`config.mk`:
```
export PLATFORM = ihp-sg13g2
export DESIGN_NAME = reg_access_seq_flat
export DESIGN_NICKNAME = d
export VERILOG_FILES = /design/src/rtl/reg_access_seq_pkg.sv /design/src/rtl/reg_access_seq_if.sv /design/src/rtl/reg_access_seq_onehot_dec.sv /design/src/rtl/reg_access_seq.sv /design/src/flat_wrapper.sv
export SDC_FILE = /design/constraint.sdc
export NUM_CORES = 1
export LEC_CHECK = 0
export BUFFER_PORTS_ARGS = -buffer_cell sg13g2_buf_4
export CAP_MARGIN = 30
export CORE_ASPECT_RATIO = 2
export CORE_MARGIN = 18
export CORE_UTILIZATION = 35
export CTS_CLUSTER_DIAMETER = 120
export DETAILED_ROUTE_END_ITERATION = 8
export MAX_ROUTING_LAYER = Metal4
export RECOVER_POWER = 50
export SYNTH_ARGS = -nofsm -noshare
export SYNTH_HDL_FRONTEND = slang
export SYNTH_SLANG_ARGS = --single-unit
```
`constraint.sdc`:
```
create_clock -name clk -period 1.15 [get_ports clk]
set_input_delay 0.2875 -clock clk [delete_from_list [all_inputs] [get_ports clk]]
set_output_delay 0.2875 -clock clk [all_outputs]
set_load 0.02 [all_outputs]
```
`src/rtl/reg_access_seq_pkg.sv`:
```
// Shared types for the register access sequencer.
// FSM state encodings and default geometry.
package reg_access_seq_pkg;

    localparam int DEF_WIDTH = 32;
    localparam int DEF_SIZE  = 32;
    localparam int DEF_IDXW  = 5;

    typedef enum logic [1:0] {
        S_IDLE  = 2'd0,
        S_READ  = 2'd1,
        S_EXEC  = 2'd2,
        S_WRITE = 2'd3
    } seq_state_t;

endpackage

```
`src/rtl/reg_access_seq_if.sv`:
```
// Request and execution handshakes of the sequencer.
// slave = sequencer side, master = decode/ALU side.
interface reg_access_seq_if #(
    parameter int WIDTH = 32,
    parameter int IDXW  = 5
);
    logic             req_valid;
    logic             req_ready;
    logic [IDXW-1:0]  rs1;
    logic [IDXW-1:0]  rs2;
    logic [IDXW-1:0]  rd;
    logic             wb_en;
    logic [WIDTH-1:0] op_a;
    logic [WIDTH-1:0] op_b;
    logic             op_valid;
    logic             res_valid;
    logic [WIDTH-1:0] res_data;

    modport slave (
        input  req_valid, rs1, rs2, rd, wb_en,
        input  res_valid, res_data,
        output req_ready, op_a, op_b, op_valid
    );

    modport master (
        output req_valid, rs1, rs2, rd, wb_en,
        output res_valid, res_data,
        input  req_ready, op_a, op_b, op_valid
    );

endinterface

```
`src/rtl/reg_access_seq_onehot_dec.sv`:
```
// Register index to one-hot select decoder.
// Out-of-range indices give an all-zero select.
module onehot_dec #(
    parameter int IDXW  = 5,
    parameter int WIDTH = 32,
    parameter int SIZE  = 32
) (
    input  logic             en,
    input  logic [IDXW-1:0]  idx,
    output logic             ok,
    output logic [WIDTH-1:0] sel
);

    assign ok = 32'(idx) < $unsigned(SIZE);

    // Set the single bit matching idx; bits at or above SIZE stay zero
    always_comb begin
        sel = '0;
        for (int i = 0; i < SIZE; i++) begin
            if (en && idx == IDXW'(i)) begin
                sel[i] = 1'b1;
            end
        end
    end

endmodule

```
`src/rtl/reg_access_seq.sv`:
```
// Sequencer for one register-to-register operation:
// read two operands, hand them to the ALU, write back.
import reg_access_seq_pkg::*;

module reg_access_seq #(
    parameter int WIDTH = DEF_WIDTH,
    parameter int SIZE  = DEF_SIZE,
    parameter int IDXW  = DEF_IDXW
) (
    input  logic             clk,
    input  logic             reset,
    reg_access_seq_if.slave  ifc,
    input  logic [WIDTH-1:0] bus_a,
    input  logic [WIDTH-1:0] bus_b,
    output logic [WIDTH-1:0] selectR,
    output logic [WIDTH-1:0] selectR2,
    output logic [WIDTH-1:0] selectW,
    output logic             wr_en,
    output logic [WIDTH-1:0] wr_data,
    output logic             idx_err
);

    seq_state_t       state;
    seq_state_t       state_nxt;
    logic [IDXW-1:0]  rs1_q;
    logic [IDXW-1:0]  rs2_q;
    logic [IDXW-1:0]  rd_q;
    logic             wb_en_q;
    logic [WIDTH-1:0] op_a_q;
    logic [WIDTH-1:0] op_b_q;
    logic [WIDTH-1:0] wr_data_q;
    logic             idx_err_q;
    logic             rs1_ok;
    logic             rs2_ok;
    logic             rd_ok;
    logic             do_wb;

    onehot_dec #(
        .IDXW  (IDXW),
        .WIDTH (WIDTH),
        .SIZE  (SIZE)
    ) u_dec_rs1 (
        .en  (state == S_READ),
        .idx (rs1_q),
        .ok  (rs1_ok),
        .sel (selectR)
    );

    onehot_dec #(
        .IDXW  (IDXW),
        .WIDTH (WIDTH),
        .SIZE  (SIZE)
    ) u_dec_rs2 (
        .en  (state == S_READ),
        .idx (rs2_q),
        .ok  (rs2_ok),
        .sel (selectR2)
    );

    onehot_dec #(
        .IDXW  (IDXW),
        .WIDTH (WIDTH),
        .SIZE  (SIZE)
    ) u_dec_rd (
        .en  (state == S_WRITE),
        .idx (rd_q),
        .ok  (rd_ok),
        .sel (selectW)
    );

    // r0 is never written and out-of-range rd skips the write port
    assign do_wb = wb_en_q && (rd_q != '0) && rd_ok;

    assign ifc.op_a = op_a_q;
    assign ifc.op_b = op_b_q;
    assign wr_data  = wr_data_q;
    assign idx_err  = idx_err_q;

    // State register; reset aborts any operation in flight
    always_ff @(posedge clk) begin
        if (!reset) begin
            state <= S_IDLE;
        end else begin
            state <= state_nxt;
        end
    end

    // Next-state logic
    always_comb begin
        state_nxt = state;
        unique case (state)
            S_IDLE: begin
                if (ifc.req_valid) begin
                    state_nxt = S_READ;
                end
            end
            S_READ: begin
                state_nxt = S_EXEC;
            end
            S_EXEC: begin
                if (ifc.res_valid) begin
                    state_nxt = do_wb ? S_WRITE : S_IDLE;
                end
            end
            S_WRITE: begin
                state_nxt = S_IDLE;
            end
            default: begin
                state_nxt = S_IDLE;
            end
        endcase
    end

    // Handshake and write-enable outputs decoded from state
    always_comb begin
        ifc.req_ready = 1'b0;
        ifc.op_valid  = 1'b0;
        wr_en         = 1'b0;
        unique case (state)
            S_IDLE:  ifc.req_ready = 1'b1;
            S_EXEC:  ifc.op_valid  = 1'b1;
            S_WRITE: wr_en         = 1'b1;
            default: ;
        endcase
    end

    // Request latch, operand capture, result capture and error flag
    always_ff @(posedge clk) begin
        if (!reset) begin
            rs1_q     <= '0;
            rs2_q     <= '0;
            rd_q      <= '0;
            wb_en_q   <= 1'b0;
            op_a_q    <= '0;
            op_b_q    <= '0;
            wr_data_q <= '0;
            idx_err_q <= 1'b0;
        end else begin
            if (state == S_IDLE && ifc.req_valid) begin
                rs1_q     <= ifc.rs1;
                rs2_q     <= ifc.rs2;
                rd_q      <= ifc.rd;
                wb_en_q   <= ifc.wb_en;
                idx_err_q <= 1'b0;
            end
            if (state == S_READ) begin
                op_a_q    <= rs1_ok ? bus_a : '0;
                op_b_q    <= rs2_ok ? bus_b : '0;
                idx_err_q <= !(rs1_ok && rs2_ok && rd_ok);
            end
            if (state == S_EXEC && ifc.res_valid) begin
                wr_data_q <= ifc.res_data;
            end
        end
    end

endmodule

```
`src/flat_wrapper.sv`:
```
// flat-port wrapper written by rule: the top's interface ports become plain ports
module reg_access_seq_flat 
#(
    parameter int WIDTH = DEF_WIDTH,
    parameter int SIZE  = DEF_SIZE,
    parameter int IDXW  = DEF_IDXW
)
  (clk, reset, bus_a, bus_b, selectR, selectR2, selectW, wr_en, wr_data, idx_err, ifc_req_valid, ifc_rs1, ifc_rs2, ifc_rd, ifc_wb_en, ifc_res_valid, ifc_res_data, ifc_req_ready, ifc_op_a, ifc_op_b, ifc_op_valid);
  reg_access_seq_if #(.WIDTH(WIDTH), .IDXW(IDXW)) ifc_i ();
  input  logic clk;
  input  logic reset;
  input  logic [WIDTH-1:0] bus_a;
  input  logic [WIDTH-1:0] bus_b;
  output logic [WIDTH-1:0] selectR;
  output logic [WIDTH-1:0] selectR2;
  output logic [WIDTH-1:0] selectW;
  output logic wr_en;
  output logic [WIDTH-1:0] wr_data;
  output logic idx_err;
  input wire logic [$bits(ifc_i.req_valid)-1:0] ifc_req_valid;
  input wire logic [$bits(ifc_i.rs1)-1:0] ifc_rs1;
  input wire logic [$bits(ifc_i.rs2)-1:0] ifc_rs2;
  input wire logic [$bits(ifc_i.rd)-1:0] ifc_rd;
  input wire logic [$bits(ifc_i.wb_en)-1:0] ifc_wb_en;
  input wire logic [$bits(ifc_i.res_valid)-1:0] ifc_res_valid;
  input wire logic [$bits(ifc_i.res_data)-1:0] ifc_res_data;
  output wire logic [$bits(ifc_i.req_ready)-1:0] ifc_req_ready;
  output wire logic [$bits(ifc_i.op_a)-1:0] ifc_op_a;
  output wire logic [$bits(ifc_i.op_b)-1:0] ifc_op_b;
  output wire logic [$bits(ifc_i.op_valid)-1:0] ifc_op_valid;
  assign ifc_i.req_valid = ifc_req_valid;
  assign ifc_i.rs1 = ifc_rs1;
  assign ifc_i.rs2 = ifc_rs2;
  assign ifc_i.rd = ifc_rd;
  assign ifc_i.wb_en = ifc_wb_en;
  assign ifc_i.res_valid = ifc_res_valid;
  assign ifc_i.res_data = ifc_res_data;
  assign ifc_req_ready = ifc_i.req_ready;
  assign ifc_op_a = ifc_i.op_a;
  assign ifc_op_b = ifc_i.op_b;
  assign ifc_op_valid = ifc_i.op_valid;
  reg_access_seq #(.WIDTH(WIDTH), .SIZE(SIZE), .IDXW(IDXW)) u_core (.clk(clk), .reset(reset), .ifc(ifc_i), .bus_a(bus_a), .bus_b(bus_b), .selectR(selectR), .selectR2(selectR2), .selectW(selectW), .wr_en(wr_en), .wr_data(wr_data), .idx_err(idx_err));
endmodule
```
Yosys cells after proc, flatten, opt, wreduce, memory -nomap -nowiden --
Cells that the tools add are included.
Storage, ports and cells: flip-flop bits (word level) 114, memories kept 0, input port bits 116, RAM bits 0, latch bits 0, memory bits (read-only) 0
Operators by class: order comparisons 0, bitwise operators 0, multiplexer cells 103, multipliers 0, $add $sub $neg 0, div/mod/pow operators 0, reductions and logical operators 105, equality and inequality tests 98, shift-type cells 0
Operators by type and width (number):
- $eq 5x5->1 const B | 48
- $eq 5x4->1 const B | 24
- $logic_and 1x1->1 | 99
- $mux 1 | 99
- $eq 5x3->1 const B | 12
- $eq 5x2->1 const B | 6
- $eq 5x1->1 const B | 3
- $logic_not 5->1 | 3
- $pmux 2 s4 | 1
- $mux 2 | 3
- $reduce_bool 5->1 | 1
- $eq 2x2->1 const B | 2
- $ne 2x2->1 const B | 2
- $eq 2x1->1 const B | 1
- $logic_not 2->1 | 1
- $reduce_and 2->1 | 1

Logic depth before layout (Yosys ltp) --
Gate-level depths: netlist (run 1).
word-level depth 5, depth in mapped cells 7, depth with buffers taken out 4

Hierarchy --
Synthesis (run 1) repeated with hierarchy kept, for this count alone.
Second synthesis, totals: cell total of the unflattened synthesis 666, area, all modules 10755.8 um2
By module, submodules not included:
- reg_access_seq | cells each 519, area an instance 9079.3 um2, instances 1
- onehot_dec | cells each 49, area an instance 558.8 um2, instances 3

Least setup slack after synthesis (run 1) --
No wires, ideal clock.
path type register to output, start register u_core.state[0], end output selectW[24], stages on the path, launching flop included 6, buffers on the path 2, setup slack 0.035 ns, data arrival time 0.827 ns, required time 0.863 ns, cell sequence dfrbpq_1 > buf_16 > buf_16 > and3_2 > nand3b_1 > nor2_1
On the way: longest elaborated chain between the ends 3
RTL lines:
- start, declared | RTL line reg_access_seq.sv:23 | seq_state_t state;
- start signal, assigned | RTL line reg_access_seq.sv:84 | state <= state_nxt;
- $eq 2x2->1 | RTL line reg_access_seq.sv:65 | .en (state == S_WRITE),
- $logic_and 1x1->1 | RTL line reg_access_seq_onehot_dec.sv:20 | if (en && idx == IDXW'(i)) begin
- $mux 1 | RTL line reg_access_seq_onehot_dec.sv:20
- end, declared | RTL line flat_wrapper.sv:16 | output logic [WIDTH-1:0] selectW;
No other way between the ends.

Final worst setup path (run 1) --
start register u_core.state[1], end output selectR2[3]
On the way: longest elaborated chain between the ends 3
RTL lines:
- $eq 2x1->1 | RTL line reg_access_seq.sv:54 | .en (state == S_READ),
- $logic_and 1x1->1 | RTL line reg_access_seq_onehot_dec.sv:20
- $mux 1 | RTL line reg_access_seq_onehot_dec.sv:20
- end, declared | RTL line flat_wrapper.sv:15 | output logic [WIDTH-1:0] selectR2;
No other way between the ends.

==> results of run 1 <==
[cell families (layout without fill, tap and decap cells)]
kind of cell / after synthesis / in the layout / synth area share [%]
AOI/OAI and AO/OA: 131 / 131 / 10.9
buffers and inverters: 70 / 524 / 9.61
other: 2 / 115 / 0.133
DFF: 114 / 114 / 51.3
and+or+nand+nor: 364 / 364 / 28.0
[final cells by class]
| type | count | area share, % |
|---|---|---|
| timing repair buffer | 455 | 34.7 |
| multi-input combinational | 495 | 24.5 |
| sequential | 114 | 28.3 |
| clock buffer | 49 | 7.61 |
| inverter | 6 | 0.248 |
| clock inverter | 14 | 0.386 |
| tie | 115 | 4.23 |
[sequential cells by signal (all words and copies together), names as in the netlist]
signal / flops
u_core.rd_q: 5
u_core.wb_en_q: 1
u_core.rs1_q: 5
u_core.ifc.op_a: 32
u_core.ifc.op_b: 32
u_core.rs2_q: 5
u_core.wr_data: 32
u_core.state: 2
[final timing paths]
| kind | slack (ps) | cells after the start | from | endpoint |
|---|---|---|---|---|
| setup / recovery | -390 | 5 | u_core.state[1] | selectR2[3] |
| hold reg to reg | 290 | 2 | u_core.wr_data[11] | u_core.wr_data[11] |
| hold / removal | 90 | 3 | bus_a[23] | u_core.ifc.op_a[23] |
| setup reg to reg | -70 | 10 | u_core.state[0] | u_core.ifc.op_a[2] |
[layout by cell type, fill, tap and decap left out, drive strengths merged]
master,n
o21ai,18
tiehi,114
nand2b,74
buf,504
nor2,90
and2,1
a21oi,112
tielo,1
a22oi,1
nand3b,4
and3,1
nor3,10
or2,11
dfrbpq,114
nor2b,5
nand4,8
or3,1
nand2,104
nand3,55
inv,20
[timing repair]
| action | 4_1_cts | 5_1_grt |
|---|---|---|
| pin swaps | 44 | 61 |
| endpoints found under the setup margin | 119 | 173 |
| setup buffers | 18 | 23 |
| gates resized for setup | 175 | 164 |
[critical path: stages, from the launching register on]
cell      delay (ps)
dfrbpq_2         230
nor2_2           110
nand4_1          160
buf_2            130
nor3_2           140
buf_8            120
[power by group]
| part | switching (mW) | internal (mW) |
|---|---|---|
| combinational | 0.638 | 0.752 |
| clock | 1.62 | 4.15 |
| sequential | 0.0794 | 5.60 |
[layer usage]
layer   vias up  routed length [µm]  GRT usage (%)
Metal1     3347                   -              -
Metal5        -                   0              -
Metal2     2842               17800           24.1
Metal3       75               15200           15.2
Metal4        0                 430         0.0792
==> impl_results.md, run 1 <==
- Post-route insts no fill: 1248
- Leak: 893 nW
- First-pass GRT wire length: 48900 µm
- Final hold vios: 0
- Relative slew margins: 89.9%
- GRT overflow: 0
- Pre-antenna DRT Iters: 4
- Synth Area per Inst: 16.0 µm²
- Peak VDD IR: around 0.019 V
- Final Total Pwr: 12.8 mW
- Vias in the first global route: 6600
- # port buffers: 310
- Final #Nets: 1352
- Post-Synthesis Cell Area: around 11000 µm²
- Crit end category: primary output
- Dpl cell area: roughly 16000 µm²
- Final Util: 64.7%
- Share of cells above drive strength 1: 44.3%
- Detailed Place HPWL: 26100 µm
- Final worst-path cycle share: 134%
- Cts hold-fix bufs: 0
- Ant. Diodes: 0
- Multi-input logic area: 4840 µm²
- Max-Cap Viols: 0
- TritonCTS clock tree: built
- Vias: 6264
- Pre-CTS setup slack: -90.2 ps
- Initial antenna violation count: 0
- Max clock buf depth: 3
- Outcome: finished, violations left
- Inst Count DP: 1146
- DRC: 0
- Synth warnings: 1
- Total area of sequential cells: 5590 µm²
- Layout area overhead: 81.6%
- Register area share after synthesis: 51.3%
- Placer Congestion: 0.735
- FMAX: 0.648 GHz
- Clock Latency Late Sink: 370 ps
- Routed WL per cell: 26.8 µm
- # IOs: about 310
- Max FO, Critical Path: 8
- Hold Crit Class: in2reg
- Top-count cell post-synth: dfrbpq_1
- Crit Path Class: reg2out
- Detailed Route WL: between 30000 and 40000 µm
- Synth cell count leaders: 114 x dfrbpq_1, 112 x a21oi_1, 104 x nand2_1
- Num CTS Buffers: 49
- Die H: 285 µm
- Cell area power density: about 650 nW/µm²
- Fin area: 19800 µm²
- Synth unique cells: 30
- Starting density of the core: 35.6%
- Root Driver: buf_8
- Core Box Area: roughly 30000 µm²
- Final setup margin: -392 ps
- Routed Antenna Nets: 0
- Vias/cell: 5.02
- Fin. max-slew vios: 0
- Tap Cells: 0
- Hold WS: 87.4 ps
- Area leader, netlist: dfrbpq_1
- Dominant synthesized flop cell: dfrbpq_1
- Clk_skew: roughly 3.2 ps
- Die Wd: 161 µm
- Max-fanout violation count: 1
- GRT Util Overall: 13.3%
- Cells after synthesis: 681
- Slew at the pin closest to its max-slew limit: 253 ps
- Worst Path Arrival: around 1300 ps
- Register bit count reported by yosys: 114
- Pin count of the biggest net entering global routing: 17
- Failing checks: fanout limit, setup timing
- Clock Pin Slew Worst Setup and Hold Paths: 20 ps
- Final count of negative-setup-slack endpoints: 140
- Synth area leaders: dfrbpq_1 51%, a21oi_1 9.3%, nand2_1 6.9%, nand2b_1 6.2%, nor2_1 5.9%
- Required time worst endpoint: 860 ps
- Row cnt: 65
- RSZ-0062 raised after global routing: true
- Setup TNS: -32000 ps
- Post-synth top area share: 51.3%
- CTS H-tree lvls: 5
- Crit start category: register
- DIE AREA: 45800 µm²
- Final Critical Period: roughly 1500 ps
- Clk sink count: 114
- Fillers: ~1500
- DR iter-0 viols: 229
No activity file was read; power rests on OpenSTA's default activity.
==> run 2: changes to the inputs <==
Settings changed: ABC_AREA set to 1, REMOVE_ABC_BUFFERS set to 1.
==> run 2 against run 1 <==
Net effect:
- utilization is 2.7 points lower
- wire length fell by 7.7%
- highest routed layer unchanged
- cell area shrank 7.5%
- sequential power is 7.7% higher
- via count is 4.4% lower
- sequential share of layout area rose by 2.3 points
- setup slack gained 8.2 ps
- the run still ends with fanout limit, setup timing unresolved
==> impl_results.md, run 2 <==
- Crit start category: register
- Cells after synthesis: 692
- DR iter-0 viols: ~360
- Pre-antenna DRT Iters: 4
- First-pass GRT wire length: 43800 µm
- Hold WS: 83.0 ps
- Final count of negative-setup-slack endpoints: 121
- CTS H-tree lvls: 5
- Final worst-path cycle share: 133%
- Dominant synthesized flop cell: dfrbpq_1
- Register area share after synthesis: a little over half
- Ant. Diodes: 0
- Starting density of the core: 35.6%
- Final Critical Period: 1530 ps
- Synth cell count leaders: 116 x inv_1, 114 x dfrbpq_1, 113 x a21oi_1
- Slowest CP cell: dfrbpq_2
- Core Box Area: a little under 30000 µm²
- Register bit count reported by yosys: 114
- Max-fanout violation count: 1
- Top-count cell post-synth: inv_1
- Clk_skew: 8.77 ps
- Max-Cap Viols: 0
- Detailed Place HPWL: 24200 µm
- Num CTS Buffers: slightly below 50
- # port buffers: 310
- Clock Pin Slew Worst Setup and Hold Paths: 20 ps
- Critical Path, Cell by Cell: inv_2 > nor2_2 > buf_8 > nand2_2 > buf_8 > nor2_2 > buf_8
- Vias in the first global route: 5967
- Top cell by count, worst path: buf_8
- Most frequent cells in the layout: 166 x buf_4, 139 x buf_1, 129 x inv_1
- Synth Area per Inst: 15.2 µm²
- Vias: 5986
- Synth unique cells: 21
- TritonCTS clock tree: built
- WP buf/inv: 4
- Root Driver: buf_8
- GRT Util Overall: 12.3%
- Relative slew margins: between 90% and 100%
- # IOs: about 310
- DRC: 0
- Die Wd: 158 µm
- Max FO, Critical Path: 6
- Failing checks: fanout limit, setup timing
- Worst path top cell family by delay: buffers and inverters
- Area leader, netlist: dfrbpq_1
- Slowest cell delay on critical path: between 150 and 200 ps
- Cts hold-fix bufs: 0
- Final #Nets: 1346
- Synth warnings: 1
- RSZ-0062 raised after global routing: true
- Vias/cell: 4.82
- Final Total Pwr: 13.8 mW
- DIE AREA: 44500 µm²
- Leak: 880 nW
- Share of cells above drive strength 1: 35.2%
- Outcome: finished, violations left
- Detailed Route WL: approximately 31000 µm
- Final hold vios: 0
- Cell area power density: 756 nW/µm²
- Tap Cells: 0
- Commonest non-fill, non-tap cell in the layout: buf_4
- Max clock buf depth: 3
- Layout area overhead: 74.0%
- Placer Congestion: around 0.76
- Post-Synthesis Cell Area: around 11000 µm²
- Initial antenna violation count: 0
- FMAX: 0.652 GHz
- Worst Path Arrival: 1250 ps
- Final setup margin: -384 ps
- Required time worst endpoint: 860 ps
- Post-synth top area share: between 50% and 60%
- Slew at the pin closest to its max-slew limit: between 200 and 250 ps
- Routed Antenna Nets: 0
- Synth area leaders: dfrbpq_1 53%, a21oi_1 9.8%, o21ai_1 9.7%, nor2_1 7.0%, inv_1 6.0%
- Die H: roughly 280 µm
- Crit Path Class: reg2out
- Row cnt: 64
- Pin count of the biggest net entering global routing: 17
- Crit end category: primary output
- Routed WL per cell: 24.9 µm
- Hold Crit Class: in2reg
- Clock Latency Late Sink: between 300 and 400 ps
- Fin. max-slew vios: 0
- Clk sink count: between 100 and 150
- Peak VDD IR: 0.0184 V
- GRT overflow: 0
-- run 2: changes by cell type in the layout (fill, tap and decap cells not counted), sizes merged, moves of 2 or more --
| cell | previous run | this run |
|---|---|---|
| buf | 504 | 468 |
| inv | 20 | 132 |
| nand2 | 104 | 47 |
| nand2b | 74 | 18 |
| nand3 | 55 | 2 |
| nand3b | 4 | 0 |
| nand4 | 8 | 0 |
| nor2 | 90 | 112 |
| nor2b | 5 | 1 |
| nor3 | 10 | 8 |
| o21ai | 18 | 112 |
| or2 | 11 | 0 |
-- run 2: worst min-delay path, cell delays in order --
cell and delay [ps]:
buf_4 60, inv_1 30, a21oi_1 50
-- run 2: power breakdown --
group          internal (mW)  switching, mW  total, mW
Sequential              5.96          0.165       6.12
Combinational          0.822           1.10       1.93
Clock                   4.15           1.61       5.76
-- run 2: final cells by class --
class                   count  area [µm²]
flip-flops and latches    114        5590
inverters                 118         648
clock inverters            14        76.2
fillers                  1541       11200
multi-input cells         413        3850
tie cells                 115         835
repair buffers            419        5770
clock buffers              49        1500
-- run 2: logic make-up after synthesis --
kind of cell	share of synthesized area, %
compound gates	19.4
simple gates	14.1
buf+inv	13.1
flops	53.2
other cells	0.138
-- run 2: timing repair --
action / CTS / global route
endpoints found under the setup margin: 111 / 142
setup buffers: 12 / 6
resized for setup: 149 / 74
pin swaps: 44 / 23
-- run 2: final timing paths --
kind                            cells after the start                  end            start  slack [ps]
worst min-delay path                                3  u_core.ifc.op_a[12]        bus_a[12]          80
worst min register to register                      2       u_core.wb_en_q   u_core.wb_en_q         310
worst max-delay path                                7          selectR2[6]  u_core.state[0]        -380
worst max register to register                      9   u_core.ifc.op_b[7]  u_core.state[0]        -140
-- run 2: metal layers --
| layer | GRT usage, % | wire, µm |
|---|---|---|
| Metal3 | 14.1 | 13700 |
| Metal2 | 22.3 | 16700 |
| Metal4 | 0.0402 | 464 |
| Metal5 | - | 0 |
-- run 2: stage by stage --
| step | setup TNS [ps] | cells | instance area [µm²] | setup slack, ps | util (%) |
|---|---|---|---|---|---|
| 4_1_cts | -33740 | 1237 | 18500 | -394 | 62.6 |
| 6_report | -31460 | 1242 | 18300 | -384 | 62.0 |
| 2_1_floorplan | -176170 | 760 | 10600 | -1720 | - |
| 3_5_place_dp | -643 | 1162 | 15900 | -48.8 | 53.9 |
| 3_3_place_gp | -168 | 1160 | 15900 | -13.9 | 53.8 |
| 5_1_grt | -46680 | 1242 | 18300 | -474 | 62.0 |
==> run 3: changes to the inputs <==
Settings changed: ABC_AREA 1 to unset.
==> run 3 against run 2 <==
Net effect:
- critical endpoint is now selectR2[24]
- clock skew up 1.1 ps
- non-clock buffer count up 26
- hold slack better by 5.5 ps
- maximum frequency down 1.7%
- largest cell class unchanged
- wire length up 7.4%
- combinational power down 36%
- flip-flop and latch count unchanged
- the run still ends with fanout limit, setup timing unresolved
- die area up 2.9%
==> impl_results.md, run 3 (same netlist as run 1, synthesis figures left out) <==
- Total area of sequential cells: 5590 µm²
- Die H: 285 µm
- Final worst-path cycle share: 136%
- Max clock buf depth: 3
- Final #Nets: 1342
- Hold endpoint: u_core.ifc.op_a[31]
- Clk_skew: about 9.9 ps
- GRT Util Overall: 13.3%
- Slew at the pin closest to its max-slew limit: 333 ps
- Max-Cap Viols: 0
- Slowest CP cell: dfrbpq_2
- DRC: 0
- Fin area: 18900 µm²
- Crit end category: primary output
- Detailed Place HPWL: 26500 µm
- FMAX: 0.641 GHz
- Vias: roughly 6100
- Final count of negative-setup-slack endpoints: around 150
- Cell area power density: 672 nW/µm²
- Multi-input logic area: 4550 µm²
- Pre-antenna DRT Iters: 4
- Leak: 918 nW
- Worst Path Arrival: between 1000 and 1500 ps
- Most frequent cells in the layout: 209 x buf_4, 127 x buf_1, 117 x buf_8
- Die Wd: approximately 160 µm
- Vias/cell: just under 5
- Core Box Area: 30500 µm²
- Hold depth: 3
- CTS H-tree lvls: 5
- Detailed Route WL: 33200 µm
- Num CTS Buffers: 49
- Reg-to-Reg Start: u_core.state[1]
- Required time worst endpoint: 860 ps
- Root Driver: buf_8
- FF-to-FF setup slack: -130 ps
- Clk sink count: roughly 110
- Ant. Diodes: 0
- Clock Pin Slew Worst Setup and Hold Paths: ~20 ps
- Hold path start: bus_a[31]
- TritonCTS clock tree: built
- Vias in the first global route: 6375
- Outcome: finished, violations left
- Crit start category: register
- Fin. max-slew vios: 0
- # port buffers: 310
- Slowest cell delay on critical path: 190 ps
- Starting density of the core: a little over a third
- Row cnt: 65
- Routed Antenna Nets: 0
- GRT overflow: 0
- Share of cells above drive strength 1: 38.0%
- Tap Cells: 0
- RSZ-0062 raised after global routing: true
- # IOs: around 310
- Initial antenna violation count: 0
- Reg-to-Reg End: u_core.rs1_q[2]
- First-pass GRT wire length: 48400 µm
- Max-fanout violation count: 1
- Max FO, Critical Path: 6
- Final hold vios: 0
- Fillers: approximately 1600
- Commonest non-fill, non-tap cell in the layout: buf_4
- R2r worst-path depth: 10
- Final Critical Period: 1560 ps
- Relative slew margins: 86.7%
- Peak VDD IR: roughly 0.017 V
- Critical Path, Cell by Cell: buf_8 > nand3b_1 > or2_1 > buf_1 > nor3_2 > buf_4
- Failing checks: fanout limit, setup timing
- Final setup margin: -410 ps
- DIE AREA: 45800 µm²
- Dpl cell area: 16400 µm²
- Pin count of the biggest net entering global routing: 17
- Clock Latency Late Sink: 370 ps
- Layout area overhead: 73.5%
- Crit Path Class: reg2out
- Setup TNS: -34680 ps
- Hold Crit Class: in2reg
- DR iter-0 viols: 296
- Routed WL per cell: 26.8 µm
- Placer Congestion: 0.740
==> run 3: worst max-delay path by stage <==
stage / from / to / slack, ps / depth (start not counted)
finish: u_core.state[1] / selectR2[24] / -410 / 6
global route: u_core.state[1] / selectR2[16] / -530 / 5
floorplan: u_core.state[0] / u_core.ifc.op_a[0] / -750 / 3
global placement: u_core.state[1] / selectR2[16] / -10 / 5
CTS: u_core.state[1] / selectR2[16] / -410 / 5
detailed placement: reset / u_core.ifc.op_a[17] / -320 / 7
==> run 3: report_power, final <==
| part | switching (mW) | internal (mW) | total [mW] |
|---|---|---|---|
| registers | 0.0761 | 5.60 | 5.67 |
| logic | 0.591 | 0.641 | 1.23 |
| clock network | 1.62 | 4.15 | 5.77 |
| total | 2.29 | 10.4 | 12.7 |
==> run 3: timing repair <==
action,in CTS,in global routing
setup endpoints to repair,125,196
setup buffers,13,20
gates cloned,0,0
pin swaps,43,23
hold buffers,0,0
gates resized for setup,125,64
==> run 3: layer usage <==
| metal | wire [µm] | global-route usage, % |
|---|---|---|
| Metal5 | 0 | - |
| Metal2 | 17900 | 24.7 |
| Metal4 | 269 | 0 |
| Metal3 | 15000 | 14.9 |
==> run 3: cell type report <==
| class | count | share of cell area [%] |
|---|---|---|
| Timing Repair Buffer | 445 | 33.2 |
| Sequential cell | 114 | 29.6 |
| Multi-Input combinational cell | 495 | 24.1 |
| Clock buffer | 49 | 7.97 |
| Tie cell | 115 | 4.42 |
| Clock inverter | 14 | 0.404 |
| Inverter | 6 | 0.260 |
==> run 3: stage by stage <==
step	hold WS, ps	worst slack, ps	utilization [%]	power [mW]	cells
global placement	287	-10.2	53.5	6.86	1141
global route	49.9	-535	61.8	13.1	1238
floorplan	286	-752	-	6.19	730
finish	88.5	-410	61.8	12.7	1238
CTS	64.4	-406	61.5	12.8	1219
detailed placement	291	-316	53.5	6.87	1143
==> run 3: worst max-delay path: cells and delay by family (launching register included) <==
family | cells | cell delay [ps]
flip-flops | 1 | 190
AND/OR/NAND/NOR | 3 | 420
buffers and inverters | 3 | 300
